--- config.mk ---
export PLATFORM = ihp-sg13g2
export DESIGN_NAME = risc_io_uart_tx_flat
export DESIGN_NICKNAME = d
export VERILOG_FILES = /design/src/rtl/risc_io_uart_tx_if.sv /design/src/rtl/risc_io_uart_tx.sv /design/src/flat_wrapper.sv
export SDC_FILE = /design/constraint.sdc
export NUM_CORES = 1
export LEC_CHECK = 0
export ABC_CLOCK_PERIOD_IN_PS = 1800
export BUFFER_PORTS_ARGS = -buffer_cell sg13g2_buf_1
export CORE_MARGIN = 20
export CORE_UTILIZATION = 45
export DETAILED_ROUTE_END_ITERATION = 16
export PLACE_DENSITY = 0.75
export REMOVE_ABC_BUFFERS = 1
export SYNTH_ARGS = -nofsm -noshare
export SYNTH_HDL_FRONTEND = slang
export SYNTH_SLANG_ARGS = --single-unit
--- constraint.sdc ---
create_clock -name i_clk -period 1.8 [get_ports i_clk]
set_input_delay 0.09 -clock i_clk [delete_from_list [all_inputs] [get_ports i_clk]]
set_output_delay 0.09 -clock i_clk [all_outputs]
set_load 0.02 [all_outputs]
--- src/rtl/risc_io_uart_tx_if.sv ---
// -----------------------------------------------------------------------------
// risc_io_uart_tx_if
// CPU 8-bit I/O bus as seen by one peripheral.
//   i_bus_address : 8-bit address driven by the CPU
//   i_bus_data    : 8-bit write data driven by the CPU
//   o_bus_data    : 8-bit registered read data returned by the peripheral
//   i_bus_read    : one-cycle read strobe
//   i_bus_write   : one-cycle write strobe
//   o_sel         : combinational address hit, used by the read-data mux
// master = CPU side, slave = peripheral side.
// -----------------------------------------------------------------------------
interface risc_io_uart_tx_if;
  logic [7:0] i_bus_address;
  logic [7:0] i_bus_data;
  logic [7:0] o_bus_data;
  logic       i_bus_read;
  logic       i_bus_write;
  logic       o_sel;

  modport master (
    output i_bus_address,
    output i_bus_data,
    output i_bus_read,
    output i_bus_write,
    input  o_bus_data,
    input  o_sel
  );

  modport slave (
    input  i_bus_address,
    input  i_bus_data,
    input  i_bus_read,
    input  i_bus_write,
    output o_bus_data,
    output o_sel
  );
endinterface

--- src/rtl/risc_io_uart_tx.sv ---
// -----------------------------------------------------------------------------
// risc_io_uart_tx
// Four-register UART transmitter on the CPU I/O bus: 4-entry TX FIFO,
// 16-bit baud divisor (bit period = DIV+1 clocks), 8N1 serial shifter.
//   i_clk  : clock
//   i_rst  : synchronous active-high reset
//   bus    : I/O bus slave port (address, write data, strobes, read data, o_sel)
//   o_tx   : serial output, registered, idles high
// Register map (offset = address[1:0]):
//   0 DATA   W: push byte into FIFO, R: 0x00
//   1 STATUS R: {0, count[2:0], ovf, busy, full, empty}; W: bit3=1 clears ovf
//   2 DIVL   R/W divisor[7:0]
//   3 DIVH   R/W divisor[15:8]
// -----------------------------------------------------------------------------
module risc_io_uart_tx #(
  parameter logic [7:0]  BASE_ADDR   = 8'hF0,
  parameter logic [15:0] DEFAULT_DIV = 16'd103
) (
  input  logic             i_clk,
  input  logic             i_rst,
  risc_io_uart_tx_if.slave bus,
  output logic             o_tx
);

  typedef enum logic [1:0] {
    ST_IDLE  = 2'd0,
    ST_START = 2'd1,
    ST_DATA  = 2'd2,
    ST_STOP  = 2'd3
  } state_t;

  // FIFO storage and bookkeeping
  logic [7:0]  r_fifo_mem [4];
  logic [1:0]  r_wr_ptr;
  logic [1:0]  r_rd_ptr;
  logic [2:0]  r_count;
  logic        r_ovf;

  // Divisor and frame state
  logic [15:0] r_div;
  logic [15:0] r_frame_div;
  logic [15:0] r_baud_cnt;
  logic [2:0]  r_bit_idx;
  logic [7:0]  r_shift;
  state_t      r_state;
  state_t      w_state_next;
  logic        r_tx;
  logic        w_tx_next;

  // Bus side
  logic [7:0]  r_bus_data;
  logic [7:0]  w_rd_data;
  logic [7:0]  w_status;
  logic        w_sel;
  logic        w_wr;
  logic        w_rd;
  logic [1:0]  w_offset;
  logic        w_push;
  logic        w_push_ok;
  logic        w_pop;
  logic        w_full;
  logic        w_empty;
  logic        w_bit_end;

  assign w_sel       = (bus.i_bus_address[7:2] == BASE_ADDR[7:2]);
  assign w_offset    = bus.i_bus_address[1:0];
  assign w_wr        = bus.i_bus_write & w_sel;
  assign w_rd        = bus.i_bus_read & w_sel;
  assign w_full      = (r_count == 3'd4);
  assign w_empty     = (r_count == 3'd0);
  assign w_push      = w_wr & (w_offset == 2'd0);
  // Fullness uses the pre-edge count, so a same-cycle pop cannot rescue a push.
  assign w_push_ok   = w_push & ~w_full;
  // Equality compare: the counter never has to pass frame_div, so 0xFFFF is safe.
  assign w_bit_end   = (r_baud_cnt == r_frame_div);
  assign w_status    = {1'b0, r_count, r_ovf, (r_state != ST_IDLE), w_full, w_empty};

  assign bus.o_sel      = w_sel;
  assign bus.o_bus_data = r_bus_data;
  assign o_tx           = r_tx;

  // Read-data mux over the pre-edge register values
  always_comb begin
    w_rd_data = 8'h00;
    case (w_offset)
      2'd0:    w_rd_data = 8'h00;
      2'd1:    w_rd_data = w_status;
      2'd2:    w_rd_data = r_div[7:0];
      2'd3:    w_rd_data = r_div[15:8];
      default: w_rd_data = 8'h00;
    endcase
  end

  // Registered read data, loaded only on a hit read strobe
  always_ff @(posedge i_clk) begin
    if (i_rst) begin
      r_bus_data <= 8'h00;
    end else if (w_rd) begin
      r_bus_data <= w_rd_data;
    end else begin
      r_bus_data <= r_bus_data;
    end
  end

  // Divisor and sticky overflow flag
  always_ff @(posedge i_clk) begin
    if (i_rst) begin
      r_div <= DEFAULT_DIV;
      r_ovf <= 1'b0;
    end else begin
      if (w_wr && (w_offset == 2'd2)) begin
        r_div[7:0] <= bus.i_bus_data;
      end
      if (w_wr && (w_offset == 2'd3)) begin
        r_div[15:8] <= bus.i_bus_data;
      end
      if (w_push && w_full) begin
        r_ovf <= 1'b1;
      end else if (w_wr && (w_offset == 2'd1) && bus.i_bus_data[3]) begin
        r_ovf <= 1'b0;
      end
    end
  end

  // TX FIFO: circular buffer with separate occupancy count
  always_ff @(posedge i_clk) begin
    if (i_rst) begin
      r_wr_ptr <= 2'd0;
      r_rd_ptr <= 2'd0;
      r_count  <= 3'd0;
      for (int i = 0; i < 4; i++) begin
        r_fifo_mem[i] <= 8'h00;
      end
    end else begin
      if (w_push_ok) begin
        r_fifo_mem[r_wr_ptr] <= bus.i_bus_data;
        r_wr_ptr             <= r_wr_ptr + 2'd1;
      end
      if (w_pop) begin
        r_rd_ptr <= r_rd_ptr + 2'd1;
      end
      case ({w_push_ok, w_pop})
        2'b10:   r_count <= r_count + 3'd1;
        2'b01:   r_count <= r_count - 3'd1;
        default: r_count <= r_count;
      endcase
    end
  end

  // FSM next state and next line level; the line is registered from w_tx_next
  always_comb begin
    w_state_next = r_state;
    w_tx_next    = r_tx;
    w_pop        = 1'b0;
    case (r_state)
      ST_IDLE: begin
        if (!w_empty) begin
          w_pop        = 1'b1;
          w_state_next = ST_START;
          w_tx_next    = 1'b0;
        end else begin
          w_state_next = ST_IDLE;
          w_tx_next    = 1'b1;
        end
      end
      ST_START: begin
        if (w_bit_end) begin
          w_state_next = ST_DATA;
          w_tx_next    = r_shift[0];
        end else begin
          w_state_next = ST_START;
          w_tx_next    = 1'b0;
        end
      end
      ST_DATA: begin
        // r_shift[0] is always the bit on the line; it shifts at each bit end.
        if (w_bit_end) begin
          if (r_bit_idx == 3'd7) begin
            w_state_next = ST_STOP;
            w_tx_next    = 1'b1;
          end else begin
            w_state_next = ST_DATA;
            w_tx_next    = r_shift[1];
          end
        end else begin
          w_state_next = ST_DATA;
          w_tx_next    = r_shift[0];
        end
      end
      ST_STOP: begin
        w_tx_next = 1'b1;
        if (w_bit_end) begin
          w_state_next = ST_IDLE;
        end else begin
          w_state_next = ST_STOP;
        end
      end
      default: begin
        w_state_next = ST_IDLE;
        w_tx_next    = 1'b1;
      end
    endcase
  end

  // FSM state, line register, shifter and baud counter
  always_ff @(posedge i_clk) begin
    if (i_rst) begin
      r_state     <= ST_IDLE;
      r_tx        <= 1'b1;
      r_shift     <= 8'h00;
      r_frame_div <= 16'h0000;
      r_baud_cnt  <= 16'h0000;
      r_bit_idx   <= 3'd0;
    end else begin
      r_state <= w_state_next;
      r_tx    <= w_tx_next;
      if (w_pop) begin
        // Divisor is frozen per frame so mid-frame DIV writes wait for the next one.
        r_shift     <= r_fifo_mem[r_rd_ptr];
        r_frame_div <= r_div;
        r_baud_cnt  <= 16'h0000;
        r_bit_idx   <= 3'd0;
      end else if (r_state != ST_IDLE) begin
        if (w_bit_end) begin
          r_baud_cnt <= 16'h0000;
          if (r_state == ST_DATA) begin
            r_shift   <= {1'b0, r_shift[7:1]};
            r_bit_idx <= r_bit_idx + 3'd1;
          end
        end else begin
          r_baud_cnt <= r_baud_cnt + 16'd1;
        end
      end
    end
  end

endmodule

--- src/flat_wrapper.sv ---
// flat-port wrapper written by rule: the top's interface ports become plain ports
module risc_io_uart_tx_flat 
#(
  parameter logic [7:0]  BASE_ADDR   = 8'hF0,
  parameter logic [15:0] DEFAULT_DIV = 16'd103
)
  (i_clk, i_rst, o_tx, bus_i_bus_address, bus_i_bus_data, bus_i_bus_read, bus_i_bus_write, bus_o_bus_data, bus_o_sel);
  risc_io_uart_tx_if bus_i ();
  input  logic i_clk;
  input  logic i_rst;
  output logic o_tx;
  input wire logic [$bits(bus_i.i_bus_address)-1:0] bus_i_bus_address;
  input wire logic [$bits(bus_i.i_bus_data)-1:0] bus_i_bus_data;
  input wire logic [$bits(bus_i.i_bus_read)-1:0] bus_i_bus_read;
  input wire logic [$bits(bus_i.i_bus_write)-1:0] bus_i_bus_write;
  output wire logic [$bits(bus_i.o_bus_data)-1:0] bus_o_bus_data;
  output wire logic [$bits(bus_i.o_sel)-1:0] bus_o_sel;
  assign bus_i.i_bus_address = bus_i_bus_address;
  assign bus_i.i_bus_data = bus_i_bus_data;
  assign bus_i.i_bus_read = bus_i_bus_read;
  assign bus_i.i_bus_write = bus_i_bus_write;
  assign bus_o_bus_data = bus_i.o_bus_data;
  assign bus_o_sel = bus_i.o_sel;
  risc_io_uart_tx #(.BASE_ADDR(BASE_ADDR), .DEFAULT_DIV(DEFAULT_DIV)) u_core (.i_clk(i_clk), .i_rst(i_rst), .bus(bus_i), .o_tx(o_tx));
endmodule
After elaboration in Yosys (flattened, before gate mapping)
Memory sizes are Yosys's and may differ from the RTL's. A register that Yosys moved wholly into a read port is not among the register bits.
Index checks and enable logic that the tools add are counted.
{ "word_totals": {"reg_bits": 78, "elab_cells": 87, "in_bits": 20, "output_inout_bits": 10, "latchBits": 0, "n_memories": 1, "mem_bits_rw": 32, "romBits": 0} }
{ "mem_list": {"columns": ["memory", "words", "width", "read_ports", "rd_ports_with_merged_regs", "wr", "line", "source"], "rows": [
  ["u_core.r_fifo_mem", 4, 8, 1, 1, 4, "risc_io_uart_tx.sv:33", "logic [7:0] r_fifo_mem [4];"]
]} }
{ "classes": {"addsub": 6, "n_bitwise": 5, "mux": 32, "order_cmp": 0, "n_shift": 0, "mul": 0, "reduce_logical": 18, "n_div": 0, "eq_ne": 12} }
{ "ops": {"columns": ["op", "n"], "rows": [
  ["8-bit 2-to-1 mux", 5],
  ["8-bit case mux with 4 select lines", 1],
  ["1-bit 2-to-1 mux", 17],
  ["16-bit by 1-bit adder with 16-bit output (second input constant)", 1],
  ["16-bit == test", 1],
  ["16-bit 2-to-1 mux", 1],
  ["2-bit nonzero test", 6],
  ["2-bit == test (second input constant)", 5],
  ["2-bit 2-to-1 mux", 5],
  ["2-bit case mux with 4 select lines", 1],
  ["8-bit OR reduction", 1],
  ["3-bit by 1-bit adder with 3-bit output (second input constant)", 2],
  ["2-bit by 1-bit == test with 1-bit output (second input constant)", 3],
  ["3-bit == test (second input constant)", 2],
  ["6-bit == test (second input constant)", 1],
  ["3-bit case mux with 2 select lines", 1],
  ["3-bit AND reduction", 2],
  ["1-bit logical AND", 5],
  ["2-bit by 1-bit adder with 2-bit output (second input constant)", 2],
  ["1-bit bitwise AND", 4],
  ["2-bit logical NOT", 2],
  ["1-bit case mux with 4 select lines", 1],
  ["3-bit logical NOT", 1],
  ["3-bit by 1-bit subtractor with 3-bit output (second input constant)", 1],
  ["2 further kinds", 2]
]} }

Depth between registers and ports, before layout
Gate-level depths: netlist of run 1.
{ "depth": {"word_depth": 9, "ltp_mapped": 8, "depth_no_buf": 5} }

Worst setup path before layout of run 1
OpenSTA, ideal clock, no wires.
{ "synth_path": {"path_kind": "reg-to-reg", "from": "register u_core.r_count[0]", "to": "memory u_core.r_fifo_mem[0][3]", "period_less_slack_ps": 1249, "path_buffers": 2, "t_arrival_ps": 1127, "setup_ps": 122, "t_required_ps": 1678, "path_stages_with_launch": 8, "slack_ps": 551, "cell_sequence": "dfrbpq_1 > buf_8 > nor2_1 > a21oi_1 > nand4_1 > nor4_2 > buf_4 > mux2_1"} }
{ "synth_lines": {"columns": ["element", "line", "source"], "rows": [
  ["from (decl)", "risc_io_uart_tx.sv:36", "logic [2:0] r_count;"],
  ["from (signal assigned)", "risc_io_uart_tx.sv:143", "2'b10: r_count <= r_count + 3'd1;"],
  ["from (signal assigned)", "risc_io_uart_tx.sv:144", "2'b01: r_count <= r_count - 3'd1;"],
  ["from (signal assigned)", "risc_io_uart_tx.sv:145", "default: r_count <= r_count;"],
  ["to (decl)", "risc_io_uart_tx.sv:33", null]
]} }

Worst setup path after layout of run 1
{ "layout_path": {"from": "register u_core.r_baud_cnt[1]", "to": "register u_core.r_baud_cnt[7]"} }
{ "layout_between": {"elab_chain_len": 2, "word_cells_on_any_way": 3, "cone_classes": "add/sub (1); eq/ne (1); mux (1)"} }
{ "layout_lines": {"columns": ["element", "line", "source"], "rows": [
  ["from (decl)", "risc_io_uart_tx.sv:42", "logic [15:0] r_baud_cnt;"],
  ["from (signal assigned)", "risc_io_uart_tx.sv:231", "r_baud_cnt <= r_baud_cnt + 16'd1;"],
  ["16-bit by 1-bit adder with 16-bit output / 16-bit == test (equally long branches)", "risc_io_uart_tx.sv:231, risc_io_uart_tx.sv:75", null],
  ["16-bit 2-to-1 mux (*)", "risc_io_uart_tx.sv:224", "if (w_bit_end) begin"]
]} }
Mark *: on every way between the ends. The rest lies on a longest branch, timed or not.
A chain may end at the register's enable or synchronous reset.

==> results of run 1 <==
==> placed cells by master (no fill, tap or decap), types with 8 or more instances in the layout <==
cell type	count
a21oi_1	54
and2_1	39
buf_1	73
buf_16	16
dfrbpq_1	112
inv_1	8
mux2_1	56
mux4_1	8
nand2_1	53
nand4_1	17
nor2_1	32
nor2b_1	19
nor3_1	11
o21ai_1	24
tiehi	112
xor2_1	26
==> metal layers <==
metal | up-vias | wire [µm] | part of all wire
Metal4 | 0 | 363 | 0.021
Metal1 | 2257 | - | -
Metal5 | - | 0 | 0
Metal3 | 73 | 7220 | 0.42
Metal2 | 1891 | 9710 | 0.56
==> registers in the layout, indices dropped and copies added, names as in the netlist, 3 cells and up, named ones only <==
| register | count |
|---|---|
| u_core.r_baud_cnt | 16 |
| u_core.r_div | 16 |
| u_core.r_bit_idx | 3 |
| u_core.r_count | 3 |
| u_core.r_shift | 8 |
| u_core.r_fifo_mem | 32 |
| u_core.r_frame_div | 16 |
| u_core.bus.o_bus_data | 8 |
==> power by group <==
part	internal, µW	switching [µW]
Combinational	428	669
Sequential	3580	114
Clock	1330	682
Total	5340	1470
==> worst min path at each step <==
stage | slack, ns | end | start
final | 0.04 | u_core.r_rd_ptr[1]$_SDFFE_PP0P_ | i_rst
after global routing | 0.06 | u_core.r_rd_ptr[1]$_SDFFE_PP0P_ | i_rst
after CTS | 0.03 | u_core.r_rd_ptr[1]$_SDFFE_PP0P_ | i_rst
after detailed placement | 0.29 | u_core.bus.o_bus_data[0]$_SDFFE_PP0P_ | u_core.bus.o_bus_data[0]$_SDFFE_PP0P_
after global placement | 0.28 | u_core.bus.o_bus_data[4]$_SDFFE_PP0P_ | u_core.bus.o_bus_data[4]$_SDFFE_PP0P_
after floorplan | 0.14 | u_core.bus.o_bus_data[7]$_SDFFE_PP0P_ | i_rst
==> cells in the mapped netlist, drive strengths merged <==
master / number
and4: 6
nand2: 53
nand2b: 2
a21oi: 54
a21o: 4
tiehi: 1
o21ai: 24
and2: 39
nand4: 17
nand3: 5
buf: 48
or2: 7
inv: 8
nor4: 9
mux2: 56
and3: 3
nor2: 32
xnor2: 7
a22oi: 3
nor3: 13
dfrbpq: 112
a221oi: 7
mux4: 8
nand3b: 2
nor2b: 19
xor2: 26
==> kinds of logic after synthesis <==
family | after synthesis | share of synthesized area
AO/OA/AOI/OAI | 92 | 0.0847
XOR/XNOR | 33 | 0.0454
buffers and inverters | 56 | 0.0451
flip-flops | 112 | 0.520
multiplexers | 64 | 0.125
other | 1 | 0.000688
AND/OR/NAND/NOR | 207 | 0.178
==> cell type report <==
type,instances,area (µm²)
Timing Repair Buffer,73,530
Inverter,8,43.5
Multi-Input combinational cell,396,4570
Clock buffer,17,749
Tie cell,112,813
Fill cell,1215,10300
Sequential cell,112,5490
==> worst max-delay path, cell delays in order (launching register included) <==
cell and delay, ns:
dfrbpq_1 0.23, xor2_1 0.13, nor4_1 0.29, nand4_1 0.22, o21ai_1 0.28, buf_1 0.22
nor2_1 0.08
==> per-stage QoR <==
step                      total power [µW]  hold slack [ns]   util  setup slack (ns)
after floorplan                       4430            0.143      -            -0.134
after global placement                4780            0.281  0.509             0.326
after detailed placement              4810            0.286  0.509             0.260
after CTS                             6830           0.0269  0.542             0.225
after global routing                  7060           0.0564  0.542            0.0421
final                                 6800           0.0408  0.542             0.222
==> results.yml, run 1 <==
clock_tree:
  cts_buffers: 17
  clock_latency_ns: 0.31
  clockBufferDepth: 2
  clock-sinks: 112
  cts_setup_buffers: 0
  tritoncts: "done"
  cts_resized: 0
  hold_buffers: 0
  path_clk_slew_ns: 0.03
  cts-root-buf: "buf_8"
  htreeDepth: 4
worst_setup_path:
  worst-path-max-fanout: 8
  crit-reg2reg-launch: "u_core.r_baud_cnt[1]$_SDFFE_PP0P_"
  critPathKind: "reg2reg"
  r2r_slack_ns: 0.22
  cp.arrival_ns: 1.76
  startpoint_type: "register"
  r2r_cells: 6
  r2r-end: "u_core.r_baud_cnt[7]$_SDFFE_PP0P_"
  critPathCapture: "u_core.r_baud_cnt[7]$_SDFFE_PP0P_"
  required_ns: 1.98
  end_kind: "register"
  crit_start: "u_core.r_baud_cnt[1]$_SDFFE_PP0P_"
detailed_routing:
  drc: 0
  vias: 4221
  routed_wl_um: 17300
  vias_per_cell: 5.88
  firstDrtPassIters: 4
  ant_nets: 0
  wl_per_cell_um: 24.1
  drtIter0Drc: 184
layout:
  n_antenna_cell: 0
  final_area_um2: 12200
  layout.cells.non_filler: 718
  fin_nets: 740
  drive_above_1_share: 0.0320
  synthToLayoutAreaGrowth_pct: 15.7
die:
  start_util: 0.468
  die_x_um: 193
  dieArea_um2: 37300
  ios: 30
  die_h_um: 193
  core_um2: 22500
  taps: 0
  rows: 39
worst_hold_path:
  worstHoldPathType: "in2reg"
  hold_depth: 2
global_route:
  grtUsageTotal: 0.0660
  first_global_vias: 4376
  grt-busiest-layer: "Metal2"
  grt_pass1_wl_um: 28200
  use_metal4: 0
  use_metal2: 0.176
  antenna_found_initial: 0
  grt_max_degree: 17
  grtUsagemetal3: 0.0972
  grt-ovfl-total: 0
place:
  io_buffers: 29
  gp_congestion: 0.533
  dp.cells: 701
  placed_area_um2: 11400
  dp_hpwl_um: 13400
synthesis:
  synthTopCellsByArea: "dfrbpq_1 (52%), mux2_1 (9.6%), a21oi_1 (4.6%)"
  netlist.area_leader.share: 0.520
  yosys_warnings: 1
  synth_area_per_cell_um2: 18.7
  yosysSeqAreaShare: 0.520
  synth_area_um2: 10500
  yosys.area.top_type: "dfrbpq_1"
  post_synth_inst_count: 565
  synth-seq-cells: 112
  synth.distinct_cells: 31
outcome:
  status: "complete, but fails checks"
  violations: "max-fanout violations"
timing:
  fin_worst_skew_ns: 0.0154
  min_period_ns: 1.58
  drv_fanout: 1
  finalHoldViolations: 0
  max_freq_ghz: 0.634
  max_slew.worst_pin.slew_ns: 0.409
  slew_violations: 0
  slew_headroom: 0.837
  period_share: 0.876
  tns_ns: 0
  setup_viol: 0
  rsz0062_at_grt: "false"
power_and_ir_drop:
  leakage_uw: 0.705
  p_per_area_nw_per_um2: 558
  peakVddDrop_mv: 4.31
run:
  cap_violations: 0
Power figures use the tool's default switching activity.
==> run 2, diff against run 1 <==
--- a/config.mk
+++ b/config.mk
@@ -5,12 +5,13 @@
 export SDC_FILE = /design/constraint.sdc
 export NUM_CORES = 1
 export LEC_CHECK = 0
+export ABC_AREA = 1
 export ABC_CLOCK_PERIOD_IN_PS = 1800
 export BUFFER_PORTS_ARGS = -buffer_cell sg13g2_buf_1
 export CORE_MARGIN = 20
 export CORE_UTILIZATION = 45
 export DETAILED_ROUTE_END_ITERATION = 16
-export PLACE_DENSITY = 0.75
+export PLACE_DENSITY = 0.76
 export REMOVE_ABC_BUFFERS = 1
 export SYNTH_ARGS = -nofsm -noshare
 export SYNTH_HDL_FRONTEND = slang
==> run 2 against run 1 <==
Against the previous run:
- combinational power grew 4%
- clock power about the same
- worst setup slack better by 0.12 ns
- the run still ends with max-fanout violations unresolved
- register-to-register slack better by 0.12 ns
- wire length increased by 1.6%
- clock skew down 0.011 ns
- final cell count grew 15%
- cell area fell by 1.7%
- first-iteration DRC count rose by 27%
- sequential power increased by 3%
- area after synthesis shrank 3.6%
- clock-buffer cell count unchanged
==> results.yml, run 2 <==
clock_tree:
  cts-root-buf: "buf_8"
  clock-sinks: 112
  tritoncts: "done"
  clockBufferDepth: 2
  clock_latency_ns: 0.30
  cts_setup_buffers: 0
  htreeDepth: 4
  path_clk_slew_ns: 0.03
  cts_resized: 0
  cts_buffers: 17
timing:
  fin_worst_skew_ns: 0.00436
  setup_viol: 0
  min_period_ns: 1.46
  max_slew.worst_pin.slew_ns: 0.287
  hold_ws_ns: 0.0478
  max_freq_ghz: 0.686
  period_share: 0.810
  slew_violations: 0
  drv_fanout: 1
  slew_headroom: 0.886
  finalHoldViolations: 0
  rsz0062_at_grt: "false"
synthesis:
  yosysSeqAreaShare: 0.540
  synth.distinct_cells: 30
  post_synth_inst_count: 657
  synth_area_per_cell_um2: 15.5
  post-synth-top-count-cell: "dfrbpq_1"
  yosys.area.top_type: "dfrbpq_1"
  ys.flop_type: "dfrbpq_1"
  netlist.area_leader.share: 0.540
  synth-seq-cells: 112
  synth_common_cells: "dfrbpq_1 (112), o21ai_1 (105), a21oi_1 (85), inv_1 (75), nand2_1 (63)"
  yosys_warnings: 1
  synth_area_um2: 10200
  synthTopCellsByArea: "dfrbpq_1 (54%), o21ai_1 (9.4%), a21oi_1 (7.6%)"
run:
  cap_violations: 0
power_and_ir_drop:
  p_per_area_nw_per_um2: 579
  peakVddDrop_mv: 5.65
  leakage_uw: 0.687
die:
  taps: 0
  rows: 39
  start_util: 0.460
  die_h_um: 190
  dieArea_um2: 36200
  ios: 30
  die_x_um: 190
  core_um2: 22100
global_route:
  grt-ovfl-total: 0
  grt_pass1_wl_um: 28100
  antenna_found_initial: 0
  first_global_vias: 4537
  grtUsageTotal: 0.0666
  grt_max_degree: 17
worst_setup_path:
  critPathTopFamily: "simple AND/OR/NAND/NOR gates"
  end_kind: "register"
  critPathKind: "reg2reg"
  path_buf_inv: 2
  max_stage_delay_ns: 0.25
  crit_chain: "nor2_1 -> nand2_1 -> inv_2 -> buf_1 -> nand2_1 -> nand2_1 -> o21ai_1 -> a21oi_1"
  worst-path-max-fanout: 6
  cp.arrival_ns: 1.62
  crit_slowest_cell: "nand2_1"
  required_ns: 1.96
  crit_top_cell: "nand2_1"
  startpoint_type: "register"
place:
  io_buffers: 29
  placed_area_um2: 11100
  dp_hpwl_um: 13900
  gp_congestion: 0.477
detailed_routing:
  vias: 4606
  firstDrtPassIters: 4
  vias_per_cell: 5.58
  routed_wl_um: 17600
  wl_per_cell_um: 21.3
  drtIter0Drc: 234
  ant_nets: 0
  drc: 0
layout:
  largest-register: "u_core.r_fifo_mem"
  drive_above_1_share: 0.0472
  fin_nets: 848
  final_area_um2: 12000
  largest_reg_flops: 32
  synthToLayoutAreaGrowth_pct: 18.1
  layout_common_cells: "dfrbpq_1 (112), tiehi (112), o21ai_1 (105)"
  n_antenna_cell: 0
outcome:
  status: "complete, but fails checks"
  violations: "max-fanout violations"
worst_hold_path:
  worstHoldPathType: "in2reg"
[run 2: cell count changes after synthesis, sizes merged, moves of 9 or more]
cell / delta
inv: +70
nor4: -9
o21ai: +81
nand4: -15
nor2: +27
xor2: -25
buf: -15
and2: -38
a21oi: +33
nand3: +33
nand2: +16
mux2: -55
[run 2: final timing paths]
path / depth (start not counted) / from / slack (ns) / to
setup / recovery: 8 / u_core.r_state[0]$_SDFF_PP0_ / 0.34 / u_core.r_count[0]$_SDFFE_PP0P_
hold / removal: 3 / bus_i_bus_data[5] / 0.05 / u_core.r_div[5]$_SDFFE_PP1P_
setup reg to reg: 8 / u_core.r_state[0]$_SDFF_PP0_ / 0.34 / u_core.r_count[0]$_SDFFE_PP0P_
hold reg to reg: 2 / u_core.bus.o_bus_data[1]$_SDFFE_PP0P_ / 0.29 / u_core.bus.o_bus_data[1]$_SDFFE_PP0P_
[run 2: what timing repair did]
item / in CTS / in global routing
setup endpoints to repair: 0 / 0
hold buffers: 7 / 0
endpoints found under the hold margin: 7 / 0
[run 2: logic make-up (layout without fill, tap and decap cells)]
| logic type | Yosys count | count (layout) | synth area share |
|---|---|---|---|
| AO/OA/AOI/OAI | 202 | 202 | 0.185 |
| XOR/XNOR | 16 | 16 | 0.0229 |
| buffers and inverters | 111 | 169 | 0.0741 |
| flip-flops | 112 | 112 | 0.540 |
| multiplexers | 1 | 1 | 0.00179 |
| other | 1 | 112 | 0.000714 |
| AND/OR/NAND/NOR | 214 | 214 | 0.175 |
[run 2: area by class of cell]
cell class / instances / area [µm²]
repair buffers: 74 / 602
tie cells: 112 / 813
clock buffers: 17 / 749
flip-flops and latches: 112 / 5490
fillers: 1220 / 10100
inverters: 78 / 430
multi-input cells: 433 / 3910
[run 2: per-stage QoR]
step / util / setup TNS [ns] / setup WS [ns] / instances / power [µW]
6_report: 0.543 / 0 / 0.342 / 826 / 6940
3_5_place_dp: 0.504 / 0 / 0.328 / 802 / 4970
2_1_floorplan: - / -4.66 / -0.220 / 735 / 4600
3_3_place_gp: 0.504 / 0 / 0.363 / 802 / 4950
4_1_cts: 0.543 / 0 / 0.320 / 826 / 6990
5_1_grt: 0.543 / 0 / 0.220 / 826 / 7230
[run 2: worst register-to-register path: cells and delay by family (launching register included)]
kind            cells  stage delay, ns
compound gates      2            0.16
buf+inv             2            0.27
flops               1            0.21
simple gates        4            0.69
[run 2: report_power, final]
| group | total, µW | switching [µW] | internal, µW |
|---|---|---|---|
| Clock | 1990 | 661 | 1330 |
| Combinational | 1140 | 755 | 386 |
| Sequential | 3810 | 115 | 3690 |
| Total | 6940 | 1530 | 5410 |
[run 2: metal layers]
layer   wire length, µm  share of wire  vias to the layer above  GRT usage
Metal2             9550           0.54                     2004      0.174
Metal5                1       0.000057                        -          0
Metal1                -              -                     2490          -
Metal4              715          0.041                        2   0.000247
Metal3             7300           0.42                      110      0.101
